### config.mk
export PLATFORM = asap7
export DESIGN_NAME = bcd_mod_counter_flat
export DESIGN_NICKNAME = d
export VERILOG_FILES = /design/src/rtl/bcd_mod_counter_if.sv /design/src/rtl/bcd_mod_counter.sv /design/src/flat_wrapper.sv
export SDC_FILE = /design/constraint.sdc
export NUM_CORES = 1
export LEC_CHECK = 0
export ABC_AREA = 1
export BUFFER_PORTS_ARGS = -buffer_cell BUFx2_ASAP7_75t_R
export CORE_ASPECT_RATIO = 0.6
export CORE_UTILIZATION = 55
export CORNER = BC
export DETAILED_ROUTE_END_ITERATION = 8
export GPL_ROUTABILITY_DRIVEN = 0
export PLACE_DENSITY_LB_ADDON = 0.1
export SLEW_MARGIN = 20
export SYNTH_ARGS = -nofsm -noshare
export SYNTH_HDL_FRONTEND = slang
export SYNTH_SLANG_ARGS = --single-unit
export TNS_END_PERCENT = 10
### constraint.sdc
# times in ps, capacitances in fF
create_clock -name clk -period 240 [get_ports clk]
set_clock_uncertainty 15 [all_clocks]
set_input_delay 12 -clock clk [delete_from_list [all_inputs] [get_ports clk]]
set_output_delay 12 -clock clk [all_outputs]
set_load 1 [all_outputs]
### src/rtl/bcd_mod_counter_if.sv
// Bundles the counting controls, preset bus and status outputs of one
// bcd_mod_counter stage.
//   en, up_dn      : count tick qualifier and direction
//   load, load_val : synchronous BCD preset request and value
//   count          : current BCD value, digit 0 in [3:0]
//   co, load_err   : registered wrap strobe and rejected-preset strobe
//   lap, lap_val   : lap capture request and captured value (LAP_CAPTURE_EN only)
// The slave modport is the counter side; master is the controlling side.
interface bcd_mod_counter_if #(
  parameter int unsigned DIGITS = 2
);
  localparam int unsigned W = 4 * DIGITS;

  logic         en;
  logic         up_dn;
  logic         load;
  logic [W-1:0] load_val;
  logic [W-1:0] count;
  logic         co;
  logic         load_err;
`ifdef LAP_CAPTURE_EN
  logic         lap;
  logic [W-1:0] lap_val;
`endif

  modport master (
    output en, up_dn, load, load_val,
`ifdef LAP_CAPTURE_EN
    output lap,
    input  lap_val,
`endif
    input  count, co, load_err
  );

  modport slave (
    input  en, up_dn, load, load_val,
`ifdef LAP_CAPTURE_EN
    input  lap,
    output lap_val,
`endif
    output count, co, load_err
  );
endinterface

### src/rtl/bcd_mod_counter.sv
// Multi-digit BCD counter with a configurable modulus, used as the common
// counting stage of the clock/stopwatch chain.
// Ports:
//   clk   : system clock, rising edge
//   rst_n : asynchronous active-low reset
//   bus   : bcd_mod_counter_if.slave (en, up_dn, load, load_val in;
//           count, co, load_err out; lap in / lap_val out when enabled)
// Priority per edge: load > en > hold. co and load_err are one-cycle
// strobes, high in the cycle count first shows the wrapped/cleared value.
// Optional feature: define LAP_CAPTURE_EN to add the lap capture register.
module bcd_mod_counter #(
  parameter int unsigned DIGITS  = 2,
  parameter int unsigned MODULUS = 100
) (
  input logic               clk,
  input logic               rst_n,
  bcd_mod_counter_if.slave  bus
);

  localparam int unsigned W = 4 * DIGITS;

  // Binary-to-BCD conversion, evaluated only at elaboration.
  function automatic logic [W-1:0] to_bcd(input int unsigned v);
    logic [W-1:0] r;
    int unsigned  t;
    r = '0;
    t = v;
    for (int unsigned i = 0; i < DIGITS; i++) begin
      r[4*i +: 4] = 4'(t % 10);
      t = t / 10;
    end
    return r;
  endfunction

  // Terminal value doubles as the preset validity threshold.
  localparam logic [W-1:0] TERM_BCD = to_bcd(MODULUS - 1);

  // Ripple BCD increment: a 9 rolls to 0 and carries on.
  function automatic logic [W-1:0] bcd_inc(input logic [W-1:0] v);
    logic [W-1:0] r;
    logic         carry;
    r     = v;
    carry = 1'b1;
    for (int unsigned i = 0; i < DIGITS; i++) begin
      if (carry) begin
        if (v[4*i +: 4] == 4'd9) begin
          r[4*i +: 4] = 4'd0;
        end else begin
          r[4*i +: 4] = v[4*i +: 4] + 4'd1;
          carry       = 1'b0;
        end
      end
    end
    return r;
  endfunction

  // Ripple BCD decrement: a 0 becomes 9 and borrows on.
  function automatic logic [W-1:0] bcd_dec(input logic [W-1:0] v);
    logic [W-1:0] r;
    logic         borrow;
    r      = v;
    borrow = 1'b1;
    for (int unsigned i = 0; i < DIGITS; i++) begin
      if (borrow) begin
        if (v[4*i +: 4] == 4'd0) begin
          r[4*i +: 4] = 4'd9;
        end else begin
          r[4*i +: 4] = v[4*i +: 4] - 4'd1;
          borrow      = 1'b0;
        end
      end
    end
    return r;
  endfunction

  // With every digit <= 9, an unsigned compare of the BCD words matches
  // the decimal ordering, so no binary conversion is needed.
  function automatic logic bcd_valid(input logic [W-1:0] v);
    logic ok;
    ok = 1'b1;
    for (int unsigned i = 0; i < DIGITS; i++) begin
      if (v[4*i +: 4] > 4'd9) ok = 1'b0;
    end
    return ok && (v <= TERM_BCD);
  endfunction

  logic [W-1:0] count_q, count_d;
  logic         co_q, co_d;
  logic         load_err_q, load_err_d;

  // Next-state: load > en > hold; strobes default low.
  always_comb begin
    count_d    = count_q;
    co_d       = 1'b0;
    load_err_d = 1'b0;
    if (bus.load) begin
      if (bcd_valid(bus.load_val)) begin
        count_d = bus.load_val;
      end else begin
        count_d    = '0;
        load_err_d = 1'b1;
      end
    end else if (bus.en) begin
      if (bus.up_dn) begin
        if (count_q == TERM_BCD) begin
          count_d = '0;
          co_d    = 1'b1;
        end else begin
          count_d = bcd_inc(count_q);
        end
      end else begin
        if (count_q == '0) begin
          count_d = TERM_BCD;
          co_d    = 1'b1;
        end else begin
          count_d = bcd_dec(count_q);
        end
      end
    end
  end

  // State register.
  always_ff @(posedge clk or negedge rst_n) begin
    if (!rst_n) begin
      count_q    <= '0;
      co_q       <= 1'b0;
      load_err_q <= 1'b0;
    end else begin
      count_q    <= count_d;
      co_q       <= co_d;
      load_err_q <= load_err_d;
    end
  end

  assign bus.count    = count_q;
  assign bus.co       = co_q;
  assign bus.load_err = load_err_q;

`ifdef LAP_CAPTURE_EN
  logic [W-1:0] lap_val_q, lap_val_d;

  // Captures the pre-update count, independent of load/en that cycle.
  always_comb begin
    lap_val_d = lap_val_q;
    if (bus.lap) lap_val_d = count_q;
  end

  always_ff @(posedge clk or negedge rst_n) begin
    if (!rst_n) lap_val_q <= '0;
    else        lap_val_q <= lap_val_d;
  end

  assign bus.lap_val = lap_val_q;
`endif

endmodule

### src/flat_wrapper.sv
// flat-port wrapper written by rule: the top's interface ports become plain ports
module bcd_mod_counter_flat 
#(
  parameter int unsigned DIGITS  = 2,
  parameter int unsigned MODULUS = 100
)
  (clk, rst_n, bus_en, bus_up_dn, bus_load, bus_load_val, bus_count, bus_co, bus_load_err);
  bcd_mod_counter_if #(.DIGITS(DIGITS)) bus_i ();
  input logic clk;
  input logic rst_n;
  input wire logic [$bits(bus_i.en)-1:0] bus_en;
  input wire logic [$bits(bus_i.up_dn)-1:0] bus_up_dn;
  input wire logic [$bits(bus_i.load)-1:0] bus_load;
  input wire logic [$bits(bus_i.load_val)-1:0] bus_load_val;
  output wire logic [$bits(bus_i.count)-1:0] bus_count;
  output wire logic [$bits(bus_i.co)-1:0] bus_co;
  output wire logic [$bits(bus_i.load_err)-1:0] bus_load_err;
  assign bus_i.en = bus_en;
  assign bus_i.up_dn = bus_up_dn;
  assign bus_i.load = bus_load;
  assign bus_i.load_val = bus_load_val;
  assign bus_count = bus_i.count;
  assign bus_co = bus_i.co;
  assign bus_load_err = bus_i.load_err;
  bcd_mod_counter #(.DIGITS(DIGITS), .MODULUS(MODULUS)) u_core (.clk(clk), .rst_n(rst_n), .bus(bus_i));
endmodule
; ---- Word level (Yosys, flattened, before mapping)
; Cells that the tools add are included.
; W data, S select, Z words.
[totals]
ff_bits = 10
inputBits = 13
wordCells = 54
[classes]
n_addsub = 4
order_cmp = 3
n_eq_ne = 4
n_mux = 32
n_reduce_logical = 7
[ops]
columns = cell, n
row1 = $mux W8, 6
row2 = $mux W4, 6
row3 = $mux W1, 20
row4 = $add A4 B1 Y4 const B, 2
row5 = $eq A4 B4 Y1 const B, 2
row6 = $eq A8 B8 Y1 const B, 1
row7 = $gt A4 B4 Y1 const B, 2
row8 = $le A8 B8 Y1 const B, 1
row9 = $logic_not A4 Y1, 2
row10 = $logic_not A8 Y1, 1
row11 = $sub A4 B1 Y4 const B, 2
row12 = $ne A4 B1 Y1 const B, 1
row13 = $reduce_bool A4 Y1, 1
row14 = $reduce_and A3 Y1, 1
row15 = $reduce_bool A2 Y1, 1
row16 = $logic_and A1 B1 Y1, 1

; ---- Longest topological paths before layout
; Gate-level depths: netlist (run 1).
[depth]
ltp_word = 11
mapped_depth = 8
ltp_nobuf = 7

; ---- Least setup slack after synthesis (run 1)
; No wires, ideal clock.
[synth_timing]
kind = flip-flop to flip-flop
startpoint = register u_core.count_q[1], in the netlist u_core.bus.count[1]
endpoint = register u_core.count_q[6], in the netlist u_core.bus.count[6]
arrival_ps = 152.0
required_time_ps = 210.1
path_slack_ps = 58.1
path_stages_with_launch = 7
n_path_buf = 0
period_less_slack_ps = 181.9
path_cell_list = DFFASRHQNx1 > NAND2x2 > NOR2x2 > AO21x2 > NAND2x2 > OAI21x1 > NAND2x2
[synth_via]
elab_chain_len = 8
word_cells_on_any_way = 22
[synth_lines]
columns = element, line_no
row1 = "start, declared", bcd_mod_counter.sv:87  ; logic [W-1:0] count_q, count_d;
row2 = "start signal, assigned", bcd_mod_counter.sv:129  ; count_q <= count_d;
row3 = $eq A4 B4 Y1 or $logic_not A4 Y1 (tied branches), "bcd_mod_counter.sv:46, bcd_mod_counter.sv:65"
row4 = "$mux W1, on equally long branches", "bcd_mod_counter.sv:46, bcd_mod_counter.sv:65"
row5 = "$mux W1, on equally long branches", "bcd_mod_counter.sv:105, bcd_mod_counter.sv:112"
row6 = $mux W1, bcd_mod_counter.sv:104  ; if (bus.up_dn) begin
row7 = $mux W1, bcd_mod_counter.sv:103  ; end else if (bus.en) begin
row8 = $mux W1, bcd_mod_counter.sv:96  ; if (bus.load) begin
row9 = $ne A4 B1 Y1 (no line) or $reduce_bool A4 Y1 (tied branches), --
row10 = $reduce_and A3 Y1 (no line), --
; Several ways; a longest one is shown, not always the timed one. The select of a mux whose other input is x is not followed.
; A chain may end at the register's enable or synchronous reset.

; ---- Worst setup path in the final report (run 1)
; Same ends and word-level chain as after synthesis.

==> summary.md, run 1 <==
| Metric | Value |
|---|---|
| # fillers | `approximately 130` |
| Clock transition at the registers of the reported paths | `about 16 ps` |
| Net Switching | `~0.16 mW` |
| Ports | `23` |
| Final period util | `around four fifths` |
| Share of layout cells above drive strength 1 | `40.3%` |
| Tightest Hold Check Type | `in -> reg` |
| Measured slew at the worst slew-check pin | `approximately 65 ps` |
| Sw Ratio | `45.7%` |
| Clock network power share | `17.0%` |
| Area of the multi-input gates | `between 9 and 10 um2` |
| PwrDens | `17,900 mW/mm2` |
| RSZ-0062 raised after global routing | `false` |
| Synthesized area | `15.0 um2` |
| Worst setup EP type | `flip-flop` |
| Clk sinks | `10` |
| Logic gate share of total power | `between 50% and 60%` |
| Depth of the CTS H-tree | `1` |
| Port Buffers | `22` |
| TritonCTS clock tree | `done` |
| WP data required | `242 ps` |
| First-pass GRT wire length | `roughly 530 um` |
| Seq pwr share | `roughly 27%` |
| Hold Vio Cnt, Final | `0` |
| TritonCTS Buffers | `3` |
| Worst skew pair latency | `~29 ps` |
| Routed length per instance | `between 1.5 and 2 um` |
| Gr usage total | `roughly 8%` |
| Static Leak | `~10 nW` |
| Largest net degree at the start of global routing | `12` |
| Worst-case clock buffer depth | `2` |
| Hold Path Cell Cnt | `4` |
| Max Clock Freq | `approximately 5200 MHz` |
| Remaining DRCs | `0` |
| Via density | `about 6.4` |
| Internal | `roughly 0.19 mW` |
| M2 WL | `between 100 and 150 um` |
| Setup TNS | `0 ps` |
| Layout Cells excl Fill | `slightly above 200` |
| Resized cells post-CTS | `0` |
| Synth Area per Inst | `0.121 um2` |
| Status | `complete, no violations` |
| Min Tclk post-route | `between 150 and 200 ps` |
| # rows | `14` |
| Final setup violation count | `0` |
| Reg2Reg Depth | `6` |
| Hpwl dp | `about 260 um` |
| Width of the chip | `about 8.7 um` |
| Detail Route Antenna Nets | `0` |
| Root Driver | `BUFx2` |
| Routed wl M3 | `149 um` |
| Final WL | `around 320 um` |
| Post-CTS Setup Bufs | `0` |
| Grt ovf | `0` |
| Worst Path Arrival | `a little under 200 ps` |
| DR vias | `1,298` |
| Startpoint class of the critical path | `flip-flop` |
| #FFs+latches synth | `10` |
| Ys Warns | `1` |
| Vias in the first global route | `around 1,200` |
| Crit Path Max Fanout | `6` |
| MaxCap Viol Count | `0` |
| Fin nets | `190` |
| Asr flop ratio synth | `100%` |
| Max-slew violations | `0` |
| Pre-Repair DR Iteration Count | `2` |
| CORE AREA | `about 25 um2` |
| N_diodes | `0` |
| M4 routed WL | `31 um` |
| Seq/Total Area, Yosys | `between 20% and 30%` |
| Initial core utilization | `a little under 60%` |
| Post-synth top flop | `DFFASRHQNx1` |
| DRT iter0 DRCs | `17` |
| Register area | `3.79 um2` |
| Placed Cells | `179` |
| Die Height | `between 6 and 7 um` |
| Die Footprint | `around 53 um2` |
| Synth-to-Final Area Change | `28.7%` |
| Worst setup path class | `reg -> reg` |
| Post-Synthesis Cells | `~120` |
| Slew HR | `around 80%` |
| Max rail drop VDD | `around 0.0029 V` |
| Post-synthesis cell type count | `26` |
## worst max-delay path, cell delays in order, from the launching register on
cell and delay, ps:
DFFASRHQNx1 58, NAND2x2 25, NOR2x2 14, AO21x2 24, NAND2x2 19, OAI21x1 13, NAND2x2 10
## layout by cell type (no fill, tap or decap)
master / n
BUFx8: 1
AOI22x1: 2
AND2x2: 5
INVx2: 3
NOR2x1: 14
AND3x1: 2
AO32x1: 1
AND4x1: 1
NAND2x2: 3
NAND2x1: 16
AO21x1: 11
DFFASRHQNx1: 10
NOR3x1: 2
BUFx2: 46
AO21x2: 1
NOR2x2: 2
INVx3: 5
NAND3x1: 2
TIEHIx1: 10
XOR2x2: 4
OAI21x1: 16
INVx4: 1
AOI21x1: 7
INVx1: 10
OR4x1: 1
## path summary, 6_finish.rpt
kind / startpoint / to / slack, ps
max: u_core.bus.count[1] / u_core.bus.count[6] / 47
min: bus_load_val[7] / u_core.bus.load_err / 0.1
max reg2reg: u_core.bus.count[1] / u_core.bus.count[6] / 47
min reg2reg: u_core.bus.count[6] / u_core.bus.count[6] / 50
max in group asynchronous: rst_n / u_core.bus.count[1] / 186
min in group asynchronous: rst_n / u_core.bus.count[4] / 11
## cell usage after synthesis, drive strengths merged (2+ instances only)
library cell / n / share of area, %
NAND2: 19 / 12
NOR2: 16 / 10
AND3: 2 / 1.2
INV: 19 / 7.1
AO21: 12 / 7.1
AOI21: 7 / 5.5
AOI22: 2 / 1.9
NOR3: 2 / 2.1
AND2: 5 / 2.9
XOR2: 4 / 4.3
NAND3: 2 / 2.1
BUF: 4 / 3.0
OAI21: 16 / 12
DFFASRHQN: 10 / 25
## sequential cells by signal, indices dropped and copies added, names as in the netlist
register             flops
u_core.bus.co            1
u_core.bus.count         8
u_core.bus.load_err      1
## cells by family after synthesis
logic type	count (synthesis)	share of synthesized area, %
xor gates and xnor gates	4	4.29
and+or+nand+nor	48	32.2
AOI/OAI and AO/OA	38	27.8
buffers and inverters	23	10.1
DFF	10	25.3
other	1	0.292
## routing by layer
layer	global-route usage [%]	share of wire (%)	vias to the layer above
M1	-	-	493
M2	20.2	42	710
M3	15.0	46	84
M4	1.55	9.6	11
M5	1.74	1.9	0
M6	0	0	0
M7	0	0	-
## layout make-up
type,count,share of cell area (%)
Multi-Input combinational cell,90,49.9
Sequential cell,10,19.7
Tap cell,28,4.24
Timing Repair Buffer,43,16.3
Inverter,19,5.53
Tie cell,10,2.27
Clock buffer,4,2.05
## through the flow
stage                     hold slack, ps  power [mW]  area [um2]  worst slack [ps]  utilization (%)
after CTS                          0.144       0.342        19.1              47.9             75.5
after global routing               0.577       0.356        19.2              43.9             76.0
after global placement              1.74       0.270        17.3              54.3             68.4
after detailed placement            1.72       0.273        17.3              50.3             68.4
after floorplan                    -19.9       0.243        15.4              58.1                -
final                              0.144       0.344        19.2              47.2             76.0
## repair_timing
item / in CTS / in global routing
setup endpoints to repair: 0 / 0
endpoints found under the hold margin: 18 / 3
hold buffers: 19 / 2
## power by group through the flow
stage          Clock [mW]  Sequential (mW)  Combinational (mW)
2_1_floorplan           0           0.0835               0.160
3_3_place_gp            0           0.0923               0.177
3_5_place_dp            0           0.0934               0.180
4_1_cts            0.0584           0.0925               0.191
5_1_grt            0.0618           0.0935               0.201
6_report           0.0585           0.0929               0.193
No activity file was read; power rests on OpenSTA's default activity.
==> run 2: changes to the inputs <==
CORE_UTILIZATION = 50   (was 55)
clock period = 160 ps   (was 240 ps; I/O delays follow)
==> run 2 against run 1 <==
  * The run now ends with negative setup slack unresolved
  * Flip-flop and latch count stayed put
  * Core utilization rose by 0.89 points
  * Register-to-register slack got worse by 63 ps
  * Clock power up 54%
  * Clock-buffer cell count stayed put
  * Worst hold slack better by 2.1 ps
  * Cell count increased by 15%
  * Worst setup slack worse by 63 ps
  * Largest power group unchanged
  * Highest routed layer unchanged
==> summary.md, run 2 (synthesized netlist as in run 1, its figures left out) <==
| Metric | Value |
|---|---|
| Number of flip-flops in the largest register | `8 (unchanged)` |
| Final WL | `356 um (was 324 um)` |
| Via density | `5.85 (was 6.36)` |
| Commonest non-fill, non-tap cells in the layout | `BUFx2, BUFx3, OAI21x1 (was BUFx2, OAI21x1, NAND2x1)` |
| First-pass GRT wire length | `579 um (was 534 um)` |
| Worst Path Arrival | `178 ps (was 194 ps)` |
| Worst setup path class | `reg -> reg (unchanged)` |
| Worst hold margin | `2.21 ps (was 0.144 ps)` |
| Register area | `3.79 um2 (unchanged)` |
| CORE AREA | `28.4 um2 (was 25.3 um2)` |
| Setup TNS | `-94.4 ps (was 0 ps)` |
| RSZ-0062 raised after global routing | `true (was false)` |
| Gr usage total | `8.63% (was 7.97%)` |
| Initial core utilization | `52.6% (was 59.1%)` |
| # fillers | `164 (was 125)` |
| Detail Route Antenna Nets | `0 (unchanged)` |
| Worst-case clock buffer depth | `2 (unchanged)` |
| Layout Cells excl Fill | `234 (was 204)` |
| N_diodes | `0 (unchanged)` |
| Max Clock Freq | `5670 MHz (was 5190 MHz)` |
| Hold Vio Cnt, Final | `0 (unchanged)` |
| Max-slew violations | `0 (unchanged)` |
| Fin area | `21.9 um2 (was 19.2 um2)` |
| WP data required | `162 ps (was 242 ps)` |
| Post-CTS Setup Bufs | `0 (unchanged)` |
| Remaining DRCs | `0 (unchanged)` |
| Die Height | `6.24 um (was 6.04 um)` |
| Worst skew pair latency | `30 ps (was 29 ps)` |
| Synth-to-Final Area Change | `46.2% (was 28.7%)` |
| Largest net degree at the start of global routing | `11 (was 12)` |
| Routed length per instance | `1.52 um (was 1.59 um)` |
| Worst setup EP type | `flip-flop (unchanged)` |
| Startpoint class of the critical path | `flip-flop (unchanged)` |
| Depth of the CTS H-tree | `1 (unchanged)` |
| DRT iter0 DRCs | `27 (was 17)` |
| Root Driver | `BUFx2 (unchanged)` |
| Hpwl dp | `273 um (was 257 um)` |
| MaxCap Viol Count | `0 (unchanged)` |
| Final Worst Setup Slack | `-16.3 ps (was 47.2 ps)` |
| Static Leak | `12.2 nW (was 10.0 nW)` |
| PwrDens | `26,800 mW/mm2 (was 17,900 mW/mm2)` |
| Total design power | `0.587 mW (was 0.344 mW)` |
| Seq pwr share | `22.1% (was 27.0%)` |
| Final setup violation count | `8 (was 0)` |
| Share of layout cells above drive strength 1 | `50.0% (was 40.3%)` |
| Clock transition at the registers of the reported paths | `16 ps (about the same)` |
| Sw Ratio | `43.0% (was 45.7%)` |
| Pre-Repair DR Iteration Count | `3 (was 2)` |
| Port Buffers | `22 (unchanged)` |
| # rows | `15 (was 14)` |
| Slew HR | `86.1% (was 79.8%)` |
| Grt ovf | `0 (unchanged)` |
| Area of the multi-input gates | `9.68 um2 (was 9.61 um2)` |
| Net Switching | `0.252 mW (was 0.157 mW)` |
| Tightest Hold Check Type | `in -> reg (unchanged)` |
| Failing checks | `negative setup slack` |
| Clk sinks | `10 (unchanged)` |
| Pre-CTS WS | `-14.9 ps (was 50.3 ps)` |
| Most common cell after layout, fill and taps aside | `BUFx2 (unchanged)` |
| TritonCTS Buffers | `3 (unchanged)` |
| Placed Area | `19.6 um2 (was 17.3 um2)` |
| Core Util, Final | `76.9% (was 76.0%)` |
| DR vias | `1,369 (was 1,298)` |
| Width of the chip | `9.06 um (was 8.73 um)` |
| Final period util | `110% (was 80.3%)` |
| Logic gate share of total power | `62.6% (was 56.0%)` |
| Ports | `23 (unchanged)` |
| Max rail drop VDD | `0.00458 V (was 0.00295 V)` |
| Internal | `0.335 mW (was 0.187 mW)` |
| Die Footprint | `56.5 um2 (was 52.7 um2)` |
| TritonCTS clock tree | `done (unchanged)` |
| Fin nets | `218 (was 190)` |
| Placed Cells | `206 (was 179)` |
| Min Tclk post-route | `176 ps (was 193 ps)` |
| Status | `finished with violations (was complete, no violations)` |
| Crit Path Max Fanout | `6 (unchanged)` |
| Vias in the first global route | `1,264 (was 1,177)` |
| Measured slew at the worst slew-check pin | `44.5 ps (was 64.7 ps)` |
| Clock network power share | `15.3% (was 17.0%)` |
[run 2: worst max-delay path, cell delays in order (launching register included)]
cell and delay (ps):
DFFASRHQNx1 57, NAND2x2 18, NOR2x2 10, AO21x2 22, NAND2x2 18, OAI21x1 12, NAND2x2 8
[run 2: worst paths after layout]
kind | from | to | slack [ps] | cells after the start
worst max-delay path | u_core.bus.count[1] | u_core.bus.count[6] | -16 | 6
worst min-delay path | bus_load_val[5] | u_core.bus.count[5] | 2 | 5
worst max register to register | u_core.bus.count[1] | u_core.bus.count[6] | -16 | 6
worst min register to register | u_core.bus.count[7] | u_core.bus.count[7] | 52 | 3
max in group asynchronous | rst_n | u_core.bus.count[0] | 110 | 5
min in group asynchronous | rst_n | u_core.bus.count[7] | 9 | 5
[run 2: per-layer routing]
| metal | wire (um) | GRT usage, % | vias to the layer above |
|---|---|---|---|
| M1 | - | - | 549 |
| M2 | 140 | 20.6 | 724 |
| M3 | 157 | 16.3 | 87 |
| M4 | 48 | 3.15 | 9 |
| M5 | 9 | 1.84 | 0 |
| M6 | 0 | 0 | 0 |
| M7 | 0 | 0 | - |
[run 2: area by class of cell]
class / instances / share of cell area, %
inverters: 19 / 5.00
flip-flops and latches: 10 / 17.3
repair buffers: 71 / 25.6
well taps: 30 / 4.00
tie cells: 10 / 2.00
multi-input cells: 90 / 44.3
clock buffers: 4 / 1.80
[run 2: power by group through the flow]
stage | sequential, mW | clock (mW) | combinational, mW
floorplan | 0.125 | 0 | 0.240
global placement | 0.131 | 0 | 0.345
detailed placement | 0.131 | 0 | 0.347
CTS | 0.129 | 0.0914 | 0.365
global route | 0.131 | 0.0928 | 0.383
finish | 0.130 | 0.0900 | 0.367
[run 2: what timing repair did]
item	in CTS	in global routing
hold endpoints to repair	20	1
hold buffers	23	1
setup endpoints to repair	8	9
pin swaps	3	3
gates resized for setup	1	3
==> run 3: changes to the inputs <==
CORE_MARGIN = 1.5   (was default)
==> run 3 against run 2 <==
  * The flow still finishes with violations (negative setup slack)
  * Non-clock buffer count down 7
  * Maximum frequency down 1.2%
  * Design area down 2.9%
  * Via count down 1.2%
  * Combinational power down 4%
  * Critical path depth unchanged
  * Clock power down 2.7%
  * Global-route usage down 1.9 points
  * Die area up 29%
  * Register-to-register slack worse by 2 ps
  * Flip-flop and latch count unchanged
  * Critical path type unchanged
==> summary.md, run 3 (synthesized netlist as in run 1, its figures left out) <==
| Metric | Value |
|---|---|
| Layout Cells excl Fill | `227 (was 234)` |
| Slowest cell on the critical path | `DFFASRHQNx1 (unchanged)` |
| # rows | `15 (unchanged)` |
| TritonCTS Buffers | `3 (unchanged)` |
| Hold Path Cell Cnt | `4 (was 5)` |
| Min Tclk post-route | `178 ps (was 176 ps)` |
| Share of layout cells above drive strength 1 | `47.2% (was 50.0%)` |
| Root Driver | `BUFx2 (unchanged)` |
| Crit Path Max Fanout | `5 (was 6)` |
| Clock transition at the registers of the reported paths | `15 ps (was 16 ps)` |
| Status | `finished with violations (unchanged)` |
| DRT iter0 DRCs | `18 (was 27)` |
| CP dominant cell by count | `NAND2x2 (unchanged)` |
| # fillers | `175 (was 164)` |
| Crit path cell chain | `NAND2x2 > NOR2x2 > AO21x2 > NAND2x2 > OAI21x1 > NAND2x2 (unchanged)` |
| R2r startpoint | `u_core.bus.count[0] (was u_core.bus.count[1])` |
| TritonCTS clock tree | `done (unchanged)` |
| Worst setup path class | `reg -> reg (unchanged)` |
| Width of the chip | `10.1 um (was 9.06 um)` |
| First-pass GRT wire length | `607 um (was 579 um)` |
| Die Height | `7.24 um (was 6.24 um)` |
| Largest net degree at the start of global routing | `11 (unchanged)` |
| Tightest Hold Check Type | `in -> reg (unchanged)` |
| Depth of the CTS H-tree | `1 (unchanged)` |
| Static Leak | `11.6 nW (was 12.2 nW)` |
| RSZ-0062 raised after global routing | `true (unchanged)` |
| Fin area | `21.2 um2 (was 21.9 um2)` |
| Placed Area | `19.1 um2 (was 19.6 um2)` |
| Max-slew violations | `0 (unchanged)` |
| DR vias | `1,352 (was 1,369)` |
| Reg2Reg Depth | `6 (unchanged)` |
| Gr usage total | `6.76% (was 8.63%)` |
| Pre-Repair DR Iteration Count | `2 (was 3)` |
| Measured slew at the worst slew-check pin | `47.6 ps (was 44.5 ps)` |
| Worst hold margin | `2.44 ps (was 2.21 ps)` |
| Worst reg2reg path endpoint | `u_core.bus.count[6] (unchanged)` |
| WP data required | `162 ps (about the same)` |
| PwrDens | `27,000 mW/mm2 (was 26,800 mW/mm2)` |
| Via density | `5.96 (was 5.85)` |
| HP Start | `bus_load (was bus_load_val[5])` |
| Startpoint class of the critical path | `flip-flop (unchanged)` |
| Remaining DRCs | `0 (unchanged)` |
| Slew HR | `85.1% (was 86.1%)` |
| Port Buffers | `22 (unchanged)` |
| Worst skew pair latency | `30 ps (about the same)` |
| Commonest non-fill, non-tap cells in the layout | `BUFx2, BUFx3, OAI21x1, NAND2x1, NOR2x1 (was BUFx2, BUFx3, OAI21x1)` |
| Most common cell after layout, fill and taps aside | `BUFx2 (unchanged)` |
| Final WL | `386 um (was 356 um)` |
| CORE AREA | `28.4 um2 (unchanged)` |
| FF-to-FF setup slack | `-18 ps (was -16 ps)` |
| Worst Path Arrival | `180 ps (was 178 ps)` |
| Hold Vio Cnt, Final | `0 (unchanged)` |
| Fin nets | `211 (was 218)` |
| Final period util | `112% (was 110%)` |
| Worst-case clock buffer depth | `2 (unchanged)` |
| Pre-CTS WS | `-16.5 ps (was -14.9 ps)` |
| M2 WL | `155 um (was 140 um)` |
| M4 routed WL | `44 um (was 48 um)` |
| Routed wl M3 | `177 um (was 157 um)` |
| Synth-to-Final Area Change | `41.9% (was 46.2%)` |
| Failing checks | `negative setup slack (unchanged)` |
| Initial core utilization | `52.6% (unchanged)` |
| Setup TNS | `-115 ps (was -94.4 ps)` |
| Routed length per instance | `1.70 um (was 1.52 um)` |
| Grt ovf | `0 (unchanged)` |
| Min-Delay Endpoint | `u_core.bus.count[4] (was u_core.bus.count[5])` |
| Hpwl dp | `300 um (was 273 um)` |
| Number of flip-flops in the largest register | `8 (unchanged)` |
| Vias in the first global route | `1,285 (was 1,264)` |
| Max incr delay on CP | `60 ps (was 57 ps)` |
| N_diodes | `0 (unchanged)` |
| Max Clock Freq | `5600 MHz (was 5670 MHz)` |
| Clk sinks | `10 (unchanged)` |
| MaxCap Viol Count | `0 (unchanged)` |
| Top sig layer | `M5 (unchanged)` |
| Die Footprint | `72.8 um2 (was 56.5 um2)` |
| Final setup violation count | `9 (was 8)` |
| Final Worst Setup Slack | `-18.4 ps (was -16.3 ps)` |
| Detail Route Antenna Nets | `0 (unchanged)` |
| Ports | `23 (unchanged)` |
| Max rail drop VDD | `0.00595 V (was 0.00458 V)` |
| Placed Cells | `201 (was 206)` |
| Worst setup EP type | `flip-flop (unchanged)` |
run 3: metal layers:
metal	global-route usage, %	vias up
M7	0	-
M6	0	0
M5	1.87	0
M4	2.46	13
M3	12.7	94
M2	15.9	710
M1	-	535
run 3: what timing repair did:
action / CTS / global route
gates resized for setup: 1 / 3
setup endpoints to repair: 9 / 11
setup buffers: 2 / 0
hold buffers: 20 / 0
hold endpoints to repair: 20 / 0
pin swaps: 5 / 2
run 3: layout make-up:
cell class / instances / area, um2 / share of cell area (%)
multi-input combinational: 90 / 9.61 / 45.3
timing repair buffer: 64 / 5.03 / 23.7
sequential: 10 / 3.79 / 17.9
inverter: 19 / 1.09 / 5.15
tap: 30 / 0.875 / 4.12
tie: 10 / 0.437 / 2.06
clock buffer: 4 / 0.394 / 1.85
run 3: how the worst max path moves through the flow:
stage / from / end / slack, ps / depth (start not counted)
finish: u_core.bus.count[0] / u_core.bus.count[6] / -18 / 6
global route: u_core.bus.count[1] / u_core.bus.count[5] / -23 / 7
CTS: u_core.bus.count[1] / u_core.bus.count[6] / -15 / 6
detailed placement: u_core.bus.count[0] / u_core.bus.count[6] / -17 / 6
global placement: u_core.bus.count[0] / u_core.bus.count[6] / -13 / 6
floorplan: u_core.bus.count[0] / u_core.bus.count[6] / -20 / 6
run 3: power by group:
group / switching [mW] / leakage (nW) / internal, mW
Combinational: 0.180 / 10.2 / 0.172
Clock: 0.0346 / 0.283 / 0.0530
Sequential: 0.0341 / 1.11 / 0.0999
Total: 0.249 / 11.6 / 0.325
run 3: per-stage QoR:
step / power (mW) / utilization, %
3_5_place_dp: 0.460 / 67.3
4_1_cts: 0.568 / 74.5
3_3_place_gp: 0.457 / 67.3
5_1_grt: 0.591 / 74.7
2_1_floorplan: 0.365 / -
6_report: 0.574 / 74.7
run 3: critical path, delay by kind of cell (launching register included):
family | cells | cell delay, ps
flops | 1 | 60
simple gates | 4 | 53
compound gates | 2 | 34
